===== config.mk =====
export PLATFORM = ihp-sg13g2
export DESIGN_NAME = muldiv_sequencer
export DESIGN_NICKNAME = d
export VERILOG_FILES = /design/src/rtl/muldiv_sequencer.sv
export SDC_FILE = /design/constraint.sdc
export NUM_CORES = 1
export LEC_CHECK = 0
export BUFFER_PORTS_ARGS = -buffer_cell sg13g2_buf_2
export CORE_MARGIN = 25
export CORE_UTILIZATION = 29
export DETAILED_ROUTE_END_ITERATION = 7
export PLACE_DENSITY = 0.55
export SKIP_LAST_GASP = 1
export SLEW_MARGIN = 10
export SYNTH_ARGS = -nofsm -noshare
export SYNTH_HDL_FRONTEND = slang
export SYNTH_SLANG_ARGS = --single-unit

===== constraint.sdc =====
create_clock -name Clock -period 9.4 [get_ports Clock]
set_clock_uncertainty 0.1 [all_clocks]
set_input_delay 2.35 -clock Clock [delete_from_list [all_inputs] [get_ports Clock]]
set_output_delay 2.35 -clock Clock [all_outputs]
set_load 0.02 [all_outputs]

===== src/rtl/muldiv_sequencer.sv =====
// muldiv_sequencer: iterative signed multiply / restoring divide on magnitudes with sign fix-up into HI/LO.
// Optional MULDIV_DIVZERO_FAST_EN adds the Div0 output and a short divide-by-zero path.
module muldiv_sequencer #(
  parameter int WIDTH = 32
) (
  input  logic             Clock,
  input  logic             Reset,
  input  logic             Start,
  input  logic             Op,
  input  logic [WIDTH-1:0] A,
  input  logic [WIDTH-1:0] B,
  output logic             Busy,
  output logic             Done,
  output logic [WIDTH-1:0] HI,
  output logic [WIDTH-1:0] LO
`ifdef MULDIV_DIVZERO_FAST_EN
  ,
  output logic             Div0
`endif
);
  localparam int CW = $clog2(WIDTH + 1);
  typedef enum logic [2:0] {S_IDLE, S_PREP, S_ITER, S_FIX, S_DONE} state_t;
  state_t r_state;
  logic r_op, r_sq, r_sr;
  logic [WIDTH-1:0] r_a, r_b;
  logic [2*WIDTH:0] r_acc;
  logic [CW-1:0] r_cnt;
`ifdef MULDIV_DIVZERO_FAST_EN
  logic r_fz;
`endif
  logic [WIDTH-1:0] w_abs_a, w_abs_b, w_quo, w_rem;
  logic [WIDTH:0] w_mup, w_trial;
  logic [2*WIDTH:0] w_mstep, w_dstep;
  logic [2*WIDTH-1:0] w_prod;
  logic w_b0;
  assign w_abs_a = r_a[WIDTH-1] ? -r_a : r_a;
  assign w_abs_b = r_b[WIDTH-1] ? -r_b : r_b;
  assign w_b0 = ~|r_b;
  // Multiplier bits are consumed from bit 0 while the product fills in from the top, carry included.
  assign w_mup = r_acc[2*WIDTH:WIDTH] + (r_acc[0] ? {1'b0, r_b} : '0);
  assign w_mstep = {1'b0, w_mup, r_acc[WIDTH-1:1]};
  // Divide: shifted remainder minus divisor; a clear top bit means the trial subtraction fits.
  assign w_trial = r_acc[2*WIDTH-1:WIDTH-1] - {1'b0, r_b};
  assign w_dstep = w_trial[WIDTH] ? {r_acc[2*WIDTH-1:0], 1'b0} : {w_trial, r_acc[WIDTH-2:0], 1'b1};
  assign w_prod = r_sq ? -r_acc[2*WIDTH-1:0] : r_acc[2*WIDTH-1:0];
  assign w_quo = r_sq ? -r_acc[WIDTH-1:0] : r_acc[WIDTH-1:0];
  assign w_rem = r_sr ? -r_acc[2*WIDTH-1:WIDTH] : r_acc[2*WIDTH-1:WIDTH];
  always_ff @(posedge Clock or posedge Reset) begin
    if (Reset) begin
      r_state <= S_IDLE;
      r_op <= 1'b0;
      r_sq <= 1'b0;
      r_sr <= 1'b0;
      r_a <= '0;
      r_b <= '0;
      r_acc <= '0;
      r_cnt <= '0;
      Busy <= 1'b0;
      Done <= 1'b0;
      HI <= '0;
      LO <= '0;
`ifdef MULDIV_DIVZERO_FAST_EN
      r_fz <= 1'b0;
      Div0 <= 1'b0;
`endif
    end else begin
      Done <= r_state == S_DONE;
`ifdef MULDIV_DIVZERO_FAST_EN
      Div0 <= r_state == S_DONE && r_fz;
`endif
      case (r_state)
        S_IDLE: if (Start) begin
          r_op <= Op;
          r_a <= A;
          r_b <= B;
          Busy <= 1'b1;
          r_state <= S_PREP;
        end
        S_PREP: begin
          r_sq <= r_a[WIDTH-1] ^ r_b[WIDTH-1];
          r_sr <= r_a[WIDTH-1];
          r_b <= w_abs_b;
          r_acc <= {{(WIDTH+1){1'b0}}, w_abs_a};
          r_cnt <= CW'(WIDTH);
          r_state <= S_ITER;
`ifdef MULDIV_DIVZERO_FAST_EN
          r_fz <= r_op && w_b0;
          if (r_op && w_b0) begin
            HI <= r_a;
            LO <= '1;
            r_state <= S_DONE;
          end
`endif
        end
        S_ITER: begin
          r_acc <= r_op ? w_dstep : w_mstep;
          r_cnt <= r_cnt - CW'(1);
          if (r_cnt == CW'(1)) r_state <= S_FIX;
        end
        S_FIX: begin
          if (!r_op) {HI, LO} <= w_prod;
          else if (w_b0) begin
            HI <= r_a;
            LO <= '1;
          end else begin
            HI <= w_rem;
            LO <= w_quo;
          end
          r_state <= S_DONE;
        end
        S_DONE: begin
          Busy <= 1'b0;
          r_state <= S_IDLE;
        end
        default: r_state <= S_IDLE;
      endcase
    end
  end
endmodule


# == Yosys cells after proc, flatten, opt, wreduce, memory -nomap -nowiden ==
# Index checks and enable logic that the tools add are counted.
# totals
inputBits,68
reg_bits,207
out_inout_bits,66
# classes
mux,21
eq_ne,8
n_bitwise,1
addsub,8
reduce_logical,10
# ops
operator,count
32-bit 2-to-1 mux,10
65-bit 2-to-1 mux,2
65-bit one-hot mux with 2 select lines,1
32-bit negator,4
64-bit 2-to-1 mux,1
64-bit negator,1
32-bit one-hot mux with 2 select lines,1
33-bit by 32-bit adder with 33-bit output,1
33-bit by 32-bit subtractor with 33-bit output,1
32-bit OR reduction,1
3-bit one-hot mux with 4 select lines,1
6-bit one-hot mux with 2 select lines,1
2-bit AND reduction,4
"3-bit by 2-bit == test with 1-bit output, second input constant",2
"6-bit by 1-bit == test with 1-bit output, second input constant",1
3-bit 2-to-1 mux,2
"2-bit inequality test, second input constant",3
2-bit nonzero test,3
"6-bit by 1-bit subtractor with 6-bit output, second input constant",1
"3-bit by 1-bit == test with 1-bit output, second input constant",1
"3-bit == test, second input constant",1
3-bit zero test,1
3-bit AND reduction,1
1-bit one-hot mux with 2 select lines,1
other kinds (2),2

# == Logic depth before layout (Yosys ltp) ==
# Gate-level depths: netlist (run 1).
# depth
word_depth,4
ltp_mapped,19
ltp_nobuf,12

# == Worst setup path before layout (run 1) ==
# No wires, ideal clock.
# synth_timing
path_type,input to register
start,input Start
end,register r_a[31]
n_path_buf,2
stages,4
setup_time_ps,122
t_arrival_ps,2924
setup_slack_ps,6253
t_required_ps,9178
cell_sequence,nand3_1 > buf_1 > buf_1 > mux2_1
# synth_between
elab_chain_cells,1
# synth_lines
element,line_no,text
"start, declared",8,"input logic Start,"
2-bit AND reduction (no line),-,
"end signal, assigned",54,r_a <= '0;
"end signal, assigned",74,r_a <= A;
"end, declared",25,"logic [WIDTH-1:0] r_a, r_b;"
# No other way between the ends.
# A chain may end at the register's enable or synchronous reset.

==> reports/qor.tcl, run 1 <==
set qor(outcome) {completed}
set qor(switching_power_mw) 2.22
set qor(worst_path_max_delay_cell) {buf_1}
set qor(root_buffer) {buf_16}
set qor(cpPeakStageDelay_ns) 0.26
set qor(cp_common_cell) {buf_1}
set qor(total_leakage_power_nw) 4940
set qor(routed_via_density) 6.61
set qor(share_clk_of_total_power) 0.142
set qor(antenna_cells_inserted) 0
set qor(io_pins) 134
set qor(cts_buffer_depth) 3
set qor(holdPathEnd) {HI[16]}
set qor(vias) 17300
set qor(cts_tree) {done}
set qor(grt_setup_unrepaired) {false}
set qor(final-hold-violation-count) 0
set qor(cts-buffers-inserted) 31
set qor(critical_path_cell_count) 7
set qor(floorplan.initialDensity) 0.293
set qor(finalSetupTns_ns) 0
set qor(filler_cell_count) 7613
set qor(maxSlewViolCount) 0
set qor(global_route.usage.total) 0.0694
set qor(fmax_ghz) 0.264
set qor(post_dp_cell_area_um2) 32700
set qor(drc_violation_count_after_routing) 0
set qor(core_utilization_of_the_finished_layout) 0.308
set qor(cellPowerDensity_nw_per_um2) 162
set qor(yosysWarningCount) 1
set qor(min_period_ns) 3.79
set qor(floorplan.die.height_um) 385
set qor(min_period_over_period) 0.404
set qor(worst-path-max-fanout) 8
set qor(layout-drive-gt1-share) 0.0665
set qor(ctsResizeCount) 0
set qor(power.switching_fraction) 0.401
set qor(finish.instance_area_um2) 34200
set qor(cp_num_buf_inv) 7
set qor(regToRegEndpoint) {r_acc[38]}
set qor(timing.critical_path.to_type) {async pin}
set qor(crit_path_start_kind) {input port}
set qor(reg2regPathDepth) 16
set qor(max-vdd-ir-drop_v) 0.00393
set qor(cts_setup_buffers) 0
set qor(critPathRequiredTime_ns) 9.38
set qor(reg2reg_from) {r_acc[31]}
set qor(hold-path-cell-count) 2
set qor(final-setup-viol-count) 0
set qor(gp_congestion) 0.510
set qor(clock_sinks) 207
set qor(die_x_um) 385
set qor(synth_area_um2) 32600
set qor(reg2reg_setup_slack_ns) 5.81
set qor(internal_power_mw) 3.32
set qor(antenna_found_initial) 0
set qor(critPathTopFamily) {buffers and inverters}
set qor(postRouteAntennaNets) 0
set qor(wire_per_inst_um) 30.9
set qor(clk_pin_slew_ns) 0.02
set qor(layout.cells.most_common) {o21ai_1}
set qor(h_tree_level_count) 2
set qor(setup.worst_path.class) {in -> async}
set qor(sequentialPowerShare) 0.370
set qor(power.share.combinational) 0.487
set qor(synth.ff_latch_count) 207
set qor(postRouteWirelength_um) 80900
set qor(holdCritStartpoint) {HI[16]}
set qor(final.hold.worst_slack_ns) 0.193
set qor(grt_overflow) 0
set qor(largest_net_degree_at_the_start_of_global_routing) 9
set qor(drt_pass1_iterations) 5
set qor(floorplan.rows) 88
set qor(synth_fp_nets) 2605
set qor(crit_chain) {buf_2 > inv_1 > buf_1 > buf_1 > buf_1 > buf_1 > buf_1}
set qor(layout_common_cells) {340 x o21ai_1, 299 x nand2_1, 278 x buf_1}
set qor(place.port_buffers) 133
set qor(slew_headroom) 0.799
set qor(ctsHoldBuffers) 0
set qor(dp.final_hpwl_um) 66400
set qor(netlist-cell-type-count) 33
set qor(worst_hold_path_type) {reg -> reg}
set qor(initialDrtViolationCount) 896
set qor(syn_inst) 2537
set qor(drv_fanout) 0
set qor(core_um2) 111000
set qor(tapCellCount) 0
set qor(grt_pass1_vias) 17200
set qor(synthesis.area_per_instance_um2) 12.9
set qor(grt_first_pass_wirelength_um) 122000
set qor(die_area_um2) 149000
set qor(maxCapViolCount) 0
set qor(tightest_slew_ns) 0.503
set qor(layout.nets) 2683
set qor(worst_ep_arrival_time_ns) 3.77
set qor(layout-area-overhead-vs-synth_pct) 4.88
set qor(report.power.total_mw) 5.54
set qor(synth.yosys.seq_area_share) 0.311
set qor(clkLatencyLatePin_ns) 0.27
## cells in the mapped netlist
| cell type | instances | area [um^2] |
|---|---|---|
| or2_1 | 43 | 390 |
| or3_1 | 16 | 203 |
| and4_1 | 8 | 116 |
| a22oi_1 | 105 | 1140 |
| xor2_1 | 95 | 1380 |
| nand4_1 | 24 | 261 |
| o21ai_1 | 340 | 3080 |
| inv_1 | 98 | 533 |
| dfrbpq_1 | 207 | 10100 |
| nor3_1 | 56 | 508 |
| a21oi_1 | 127 | 1150 |
| buf_4 | 32 | 464 |
| and3_1 | 11 | 140 |
| or4_1 | 37 | 537 |
| nor2_1 | 153 | 1110 |
| nor4_2 | 2 | 43.5 |
| nand3_1 | 75 | 680 |
| buf_2 | 54 | 490 |
| buf_1 | 271 | 1970 |
| mux2_1 | 47 | 853 |
| nor2b_1 | 64 | 581 |
| nor3_2 | 2 | 32.7 |
| and2_1 | 59 | 535 |
| nor4_1 | 27 | 294 |
| a21oi_2 | 3 | 43.5 |
| buf_8 | 9 | 212 |
| nor2_2 | 1 | 10.9 |
| a221oi_1 | 29 | 421 |
| nand3b_1 | 12 | 152 |
| a21o_1 | 26 | 330 |
| nand2_1 | 299 | 2170 |
| nand2b_1 | 59 | 535 |
| xnor2_1 | 146 | 2120 |
## through the flow
| step | setup WS, ns | instances |
|---|---|---|
| after floorplan | 3.23 | 2537 |
| after global placement | 5.33 | 2582 |
| after detailed placement | 5.30 | 2582 |
| after CTS | 5.61 | 2616 |
| after global routing | 5.39 | 2616 |
| final | 5.61 | 2616 |
## power groups by stage
stage               Combinational, mW  Clock, mW  Sequential (mW)
floorplan                        2.19          0             1.91
detailed placement               2.69          0             2.07
global route                     3.01      0.825             2.11
CTS                              2.70      0.791             2.06
global placement                 2.65          0             2.06
finish                           2.70      0.790             2.05
## sequential cells by signal, indices dropped and copies added, names as in the netlist
signal	count
r_acc	65
HI	32
LO	32
r_a	32
r_b	32
r_cnt	6
r_state	3
Busy	1
Done	1
r_op	1
r_sq	1
r_sr	1
## cell type report
class | instances | area [um^2] | share of cell area
flip-flops and latches | 207 | 10100 | 0.296
clock inverters | 1 | 5.44 | 0.000159
clock buffers | 33 | 1500 | 0.0437
inverters | 98 | 533 | 0.0156
repair buffers | 411 | 3220 | 0.0942
multi-input cells | 1866 | 18800 | 0.550
## worst min-delay path, delay by kind of cell (launching register included)
family	cells	cell delay [ns]
AO/OA/AOI/OAI	1	0.04
AND/OR/NAND/NOR	1	0.04
flip-flops	1	0.18
## kinds of logic after synthesis
group / count (synthesis) / synth area share
mux: 47 / 0.0261
xor+xnor: 241 / 0.107
simple gates: 948 / 0.254
compound gates: 630 / 0.189
buf+inv: 464 / 0.112
flops: 207 / 0.311
## layer usage
metal   vias to the layer above  wire (um)  global-route usage
Metal4                        4       2850             0.00249
Metal5                        -         10                   0
Metal3                      426      38500               0.118
Metal2                     8068      39500               0.161
Metal1                     8792          -                   -
## worst max path at each step
stage	start	endpoint	slack (ns)
finish	Reset	LO[3]	5.61
detailed placement	Reset	r_a[8]	5.30
CTS	Reset	r_a[1]	5.61
floorplan	Reset	Busy	3.23
global route	r_acc[31]	r_acc[37]	5.39
global placement	Reset	r_a[4]	5.33
No activity file was read; power rests on OpenSTA's default activity.
==> inputs of run 2 (changes only) <==
--- a/config.mk
+++ b/config.mk
@@ -5,11 +5,12 @@
 export SDC_FILE = /design/constraint.sdc
 export NUM_CORES = 1
 export LEC_CHECK = 0
+export ABC_AREA = 1
 export BUFFER_PORTS_ARGS = -buffer_cell sg13g2_buf_2
 export CORE_MARGIN = 25
 export CORE_UTILIZATION = 29
 export DETAILED_ROUTE_END_ITERATION = 7
-export PLACE_DENSITY = 0.55
+export PLACE_DENSITY = 0.57
 export SKIP_LAST_GASP = 1
 export SLEW_MARGIN = 10
 export SYNTH_ARGS = -nofsm -noshare
==> constraint.sdc (replaced) <==
create_clock -name Clock -period 3.4 [get_ports Clock]
set_clock_uncertainty 0.1 [all_clocks]
set_input_delay 0.85 -clock Clock [delete_from_list [all_inputs] [get_ports Clock]]
set_output_delay 0.85 -clock Clock [all_outputs]
set_load 0.02 [all_outputs]
==> reports/qor.tcl, run 2 <==
set qor(filler_cell_count) 6597
set qor(cp_common_cell) {nor2_2}
set qor(reg2reg_from) {r_b[1]}
set qor(worst_path_max_delay_cell) {dfrbpq_2}
set qor(grt_setup_unrepaired) {true}
set qor(synthesis.area_per_instance_um2) 12.5
set qor(layout.nets) 2617
set qor(routed_via_density) 6.19
set qor(synth_area_um2) 28500
set qor(timing.critical_path.to_type) {flop}
set qor(max-vdd-ir-drop_v) 0.0107
set qor(gp_congestion) 0.515
set qor(grt_overflow) 0
set qor(cpPeakStageDelay_ns) 0.19
set qor(largest_net_degree_at_the_start_of_global_routing) 9
set qor(setup.worst_path.class) {reg -> reg}
set qor(pre_cts_ws_ns) -0.0312
set qor(dp.cells) 2450
set qor(clk_pin_slew_ns) 0.03
set qor(layout.cells.most_common) {inv_1}
set qor(drc_violation_count_after_routing) 0
set qor(multi_input_area_um2) 14700
set qor(cellPowerDensity_nw_per_um2) 468
set qor(vias) 15800
set qor(worst-path-max-fanout) 8
set qor(final-setup-viol-count) 0
set qor(io_pins) 134
set qor(outcome) {completed}
set qor(cts_tree) {done}
set qor(min_period_over_period) 0.987
set qor(worst_ep_arrival_time_ns) 3.38
set qor(h_tree_level_count) 2
set qor(layout-area-overhead-vs-synth_pct) 12.3
set qor(layout-drive-gt1-share) 0.136
set qor(initialDrtViolationCount) 1008
set qor(ys.flop_type) {dfrbpq_1}
set qor(synth.yosys.seq_area_share) 0.356
set qor(grt_first_pass_wirelength_um) 111000
set qor(synth.top_cell.area_share) 0.356
set qor(maxSlewViolCount) 0
set qor(postRouteAntennaNets) 0
set qor(tapCellCount) 0
set qor(die_area_um2) 132000
set qor(slew_headroom) 0.800
set qor(critPathRequiredTime_ns) 3.43
set qor(synth.ff_latch_count) 207
set qor(antenna_found_initial) 0
set qor(report.power.total_mw) 15.0
set qor(postRouteWirelength_um) 74000
set qor(total_leakage_power_nw) 4180
set qor(yosysWarningCount) 1
set qor(clock_sinks) 207
set qor(post-synth-top-count-cell) {inv_1}
set qor(floorplan.rows) 82
set qor(clkLatencyLatePin_ns) 0.26
set qor(worst_hold_path_type) {reg -> reg}
set qor(synth.area.top_cells) {dfrbpq_1 36%, nand2_1 7.4%, nor2_1 7.0%}
set qor(place.port_buffers) 133
set qor(final.hold.worst_slack_ns) 0.190
set qor(setup_ws_ns) 0.0450
set qor(root_buffer) {buf_16}
set qor(maxCapViolCount) 0
set qor(holdCritStartpoint) {HI[30]}
set qor(synth_fp_nets) 2350
set qor(worst_setup_path_startpoint) {r_b[1]}
set qor(die_x_um) 363
set qor(dp.final_hpwl_um) 60400
set qor(syn_inst) 2282
set qor(core_um2) 96900
set qor(grt_pass1_vias) 15700
set qor(global_route.usage.total) 0.0710
set qor(final_cells) 2550
set qor(seq_area_um2) 10100
set qor(crit_path_start_kind) {flop}
set qor(synth.top_cells.by_count) {293 x inv_1, 292 x nand2_1, 276 x nor2_1, 207 x dfrbpq_1, 204 x a21oi_1}
set qor(antenna_cells_inserted) 0
set qor(layout_common_cells) {293 x inv_1, 278 x nand2_1, 261 x nor2_1}
set qor(drv_fanout) 0
set qor(drt_pass1_iterations) 5
set qor(min_period_ns) 3.35
set qor(ctsHoldBuffers) 0
set qor(cts-buffers-inserted) 31
set qor(number_of_flip_flops_in_the_largest_register) 65
set qor(floorplan.initialDensity) 0.294
set qor(tightest_slew_ns) 0.501
set qor(fmax_ghz) 0.298
set qor(cts_buffer_depth) 3
set qor(max_flop_register) {r_acc}
set qor(final-hold-violation-count) 0
set qor(netlist-cell-type-count) 33
set qor(yosys.area.top_type) {dfrbpq_1}
set qor(wire_per_inst_um) 29.0
set qor(floorplan.die.height_um) 363
## run 2: area by class of cell
| class | instances | area share |
|---|---|---|
| Inverter | 312 | 0.0549 |
| Multi-Input combinational cell | 1570 | 0.461 |
| Clock buffer | 33 | 0.0468 |
| Sequential cell | 207 | 0.317 |
| Timing Repair Buffer | 427 | 0.120 |
| Clock inverter | 1 | 0.000170 |
## run 2: what timing repair did
| item | 4_1_cts | 5_1_grt |
|---|---|---|
| endpoints found under the setup margin | 36 | 104 |
| setup buffers | 4 | 62 |
| resized for setup | 3 | 96 |
| hold endpoints to repair | 0 | 0 |
| pin swaps | 2 | 57 |
## run 2: kinds of logic (layout without fill, tap and decap cells)
kind of cell | count (synthesis) | after routing | synth area share
and+or+nand+nor | 915 | 915 | 0.261
AOI/OAI and AO/OA | 549 | 549 | 0.196
buffers and inverters | 505 | 773 | 0.133
DFF | 207 | 207 | 0.356
xor gates and xnor gates | 104 | 104 | 0.0530
muxes | 2 | 2 | 0.00127
## run 2: worst paths after layout
| kind | to | slack, ns | cells past startpoint |
|---|---|---|---|
| setup / recovery | HI[22] | 0.05 | 39 |
| hold / removal | HI[30] | 0.19 | 2 |
| setup reg to reg | HI[22] | 0.05 | 39 |
| hold reg to reg | HI[30] | 0.19 | 2 |
| max in group asynchronous | r_a[0] | 1.59 | 5 |
| min in group asynchronous | r_acc[24] | 0.79 | 2 |
## run 2: metrics by stage
step	utilization	cell area, um^2	setup TNS (ns)
final	0.330	32000	0
after global routing	0.330	32000	-11.12
after CTS	0.320	31000	0
after detailed placement	0.304	29500	-0.241
after global placement	0.304	29500	0
after floorplan	-	28500	0
## run 2: power by group
group          internal (mW)  switching [mW]
Combinational           2.68            4.44
Sequential              4.90           0.772
Clock                   1.41           0.774
## run 2: critical path: cells and delay by family, from the launching register on
family	cells	cell delay [ns]
compound gates	2	0.16
flops	1	0.19
simple gates	33	2.50
buf+inv	4	0.27
## run 2: layer usage
layer	vias up	wire length, um	GRT usage
Metal4	0	2520	0.000127
Metal1	8165	-	-
Metal5	-	0	0
Metal2	7236	34600	0.157
Metal3	387	36900	0.129
==> inputs of run 3 (changes only) <==
--- a/config.mk
+++ b/config.mk
@@ -11,6 +11,7 @@
 export CORE_UTILIZATION = 29
 export DETAILED_ROUTE_END_ITERATION = 7
 export PLACE_DENSITY = 0.57
+export SETUP_SLACK_MARGIN = 0.4
 export SKIP_LAST_GASP = 1
 export SLEW_MARGIN = 10
 export SYNTH_ARGS = -nofsm -noshare
==> reports/qor.tcl, run 3 (synthesis results as in run 2) <==
set qor(antenna_found_initial) 0
set qor(drv_fanout) 0
set qor(maxCapViolCount) 0
set qor(global_route.usage.total) 0.0763
set qor(clk_pin_slew_ns) 0.03
set qor(maxSlewViolCount) 0
set qor(seq_area_um2) 10200
set qor(floorplan.rows) 82
set qor(layout-area-overhead-vs-synth_pct) 21.3
set qor(layout_common_cells) {479 x buf_1, 282 x inv_1, 252 x nand2_1}
set qor(clock_sinks) 207
set qor(outcome) {finished with violations}
set qor(largest_net_degree_at_the_start_of_global_routing) 9
set qor(layout.cells.most_common) {buf_1}
set qor(worst_hold_path_type) {reg -> reg}
set qor(wire_per_inst_um) 28.4
set qor(fmax_ghz) 0.265
set qor(total_leakage_power_nw) 4060
set qor(tightest_slew_ns) 0.548
set qor(setup_ws_ns) -0.369
set qor(tapCellCount) 0
set qor(layout-drive-gt1-share) 0.161
set qor(multi_input_area_um2) 14900
set qor(h_tree_level_count) 2
set qor(min_period_over_period) 1.11
set qor(io_pins) 134
set qor(grt_pass1_vias) 16900
set qor(setup.worst_path.class) {reg -> reg}
set qor(final-setup-viol-count) 75
set qor(floorplan.initialDensity) 0.294
set qor(die_area_um2) 132000
set qor(max_flop_register) {r_acc}
set qor(initialDrtViolationCount) 1112
set qor(cp_num_buf_inv) 43
set qor(drt_pass1_iterations) 5
set qor(regToRegEndpoint) {r_b[3]}
set qor(vias) 17200
set qor(cp_common_cell) {buf_1}
set qor(final-hold-violation-count) 0
set qor(routed_via_density) 6.08
set qor(layout.nets) 2904
set qor(cts-buffers-inserted) 31
set qor(die_x_um) 363
set qor(clkLatencyLatePin_ns) 0.26
set qor(place.port_buffers) 133
set qor(critPathTopFamily) {buffers and inverters}
set qor(grt_overflow) 0
set qor(number_of_flip_flops_in_the_largest_register) 65
set qor(antenna_cells_inserted) 0
set qor(postRouteAntennaNets) 0
set qor(cts_buffer_depth) 3
set qor(worst_ep_arrival_time_ns) 3.80
set qor(core_um2) 96900
set qor(reg2reg_from) {r_b[0]}
set qor(min_period_ns) 3.77
set qor(reg2reg_setup_slack_ns) -0.37
set qor(filler_cell_count) 6426
set qor(hold-path-cell-count) 2
set qor(worst_path_max_delay_cell) {dfrbpq_2}
set qor(cts_tree) {done}
set qor(timing.critical_path.to_type) {flop}
set qor(core_utilization_of_the_finished_layout) 0.357
set qor(dp.final_hpwl_um) 60400
set qor(cpPeakStageDelay_ns) 0.19
set qor(postRouteWirelength_um) 80600
set qor(gp_congestion) 0.515
set qor(worst-path-max-fanout) 3
set qor(slew_headroom) 0.782
set qor(violations) {negative setup slack}
set qor(grt_first_pass_wirelength_um) 119000
set qor(grt_setup_unrepaired) {true}
set qor(holdCritStartpoint) {HI[30]}
set qor(holdPathEnd) {HI[30]}
set qor(drc_violation_count_after_routing) 0
set qor(report.power.total_mw) 15.6
set qor(root_buffer) {buf_16}
set qor(max-vdd-ir-drop_v) 0.00907
set qor(critPathRequiredTime_ns) 3.43
set qor(cellPowerDensity_nw_per_um2) 451
set qor(floorplan.die.height_um) 363
set qor(reg2regPathDepth) 48
set qor(crit_path_start_kind) {flop}
## run 3: changes by cell type in the layout (fill, tap and decap cells not counted), moves of 8 or more
cell,delta
nand2_1,-26
buf_8,+16
nor2_2,+13
buf_2,+42
nand2_2,+26
nor2_1,-13
buf_1,+234
inv_1,-11
inv_2,+8
## run 3: worst max path at each step
stage               slack, ns  depth (start not counted)  startpoint     end
floorplan                0.46                          1       Reset    Busy
global placement         0.06                         38      r_b[1]  HI[28]
detailed placement      -0.03                         38      r_b[1]  HI[27]
CTS                      0.18                         38      r_b[1]  HI[12]
global route            -0.53                         48      r_b[0]  r_b[4]
finish                  -0.37                         48      r_b[0]  r_b[3]
## run 3: power breakdown
group / switching (mW) / internal [mW]
combinational: 4.69 / 3.02
clock: 0.788 / 1.41
sequential: 0.789 / 4.90
total: 6.27 / 9.33
## run 3: metal layers
layer / wire [um] / vias to the layer above / track usage
Metal2: 38200 / 7921 / 0.173
Metal1: - / 8732 / -
Metal4: 4070 / 4 / 0.00245
Metal5: 37 / - / 0
Metal3: 38300 / 589 / 0.133
## run 3: through the flow
stage	hold WS [ns]	setup slack (ns)	instance area, um^2	setup TNS (ns)	std cells
2_1_floorplan	0.170	0.462	28500	0	2282
3_3_place_gp	0.184	0.0647	29500	0	2450
3_5_place_dp	0.187	-0.0312	29500	-0.241	2450
4_1_cts	0.192	0.183	33400	0	2760
5_1_grt	0.204	-0.531	34600	-28.76	2837
6_report	0.187	-0.369	34600	-3.60	2837
## run 3: cell type report
cell class	count	area share
clock buffer	33	0.0433
clock inverter	1	0.000158
inverter	312	0.0519
multi-input combinational	1570	0.431
sequential	207	0.294
timing repair buffer	714	0.180
## run 3: worst min-delay path: stages (launching register included)
cell,delay [ns]
dfrbpq_1,0.17
inv_1,0.03
a21oi_1,0.05
## run 3: timing repair
action,4_1_cts,5_1_grt
setup endpoints to repair,103,118
pin swaps,39,74
gates resized for setup,89,135
setup buffers,276,77
hold buffers,0,0
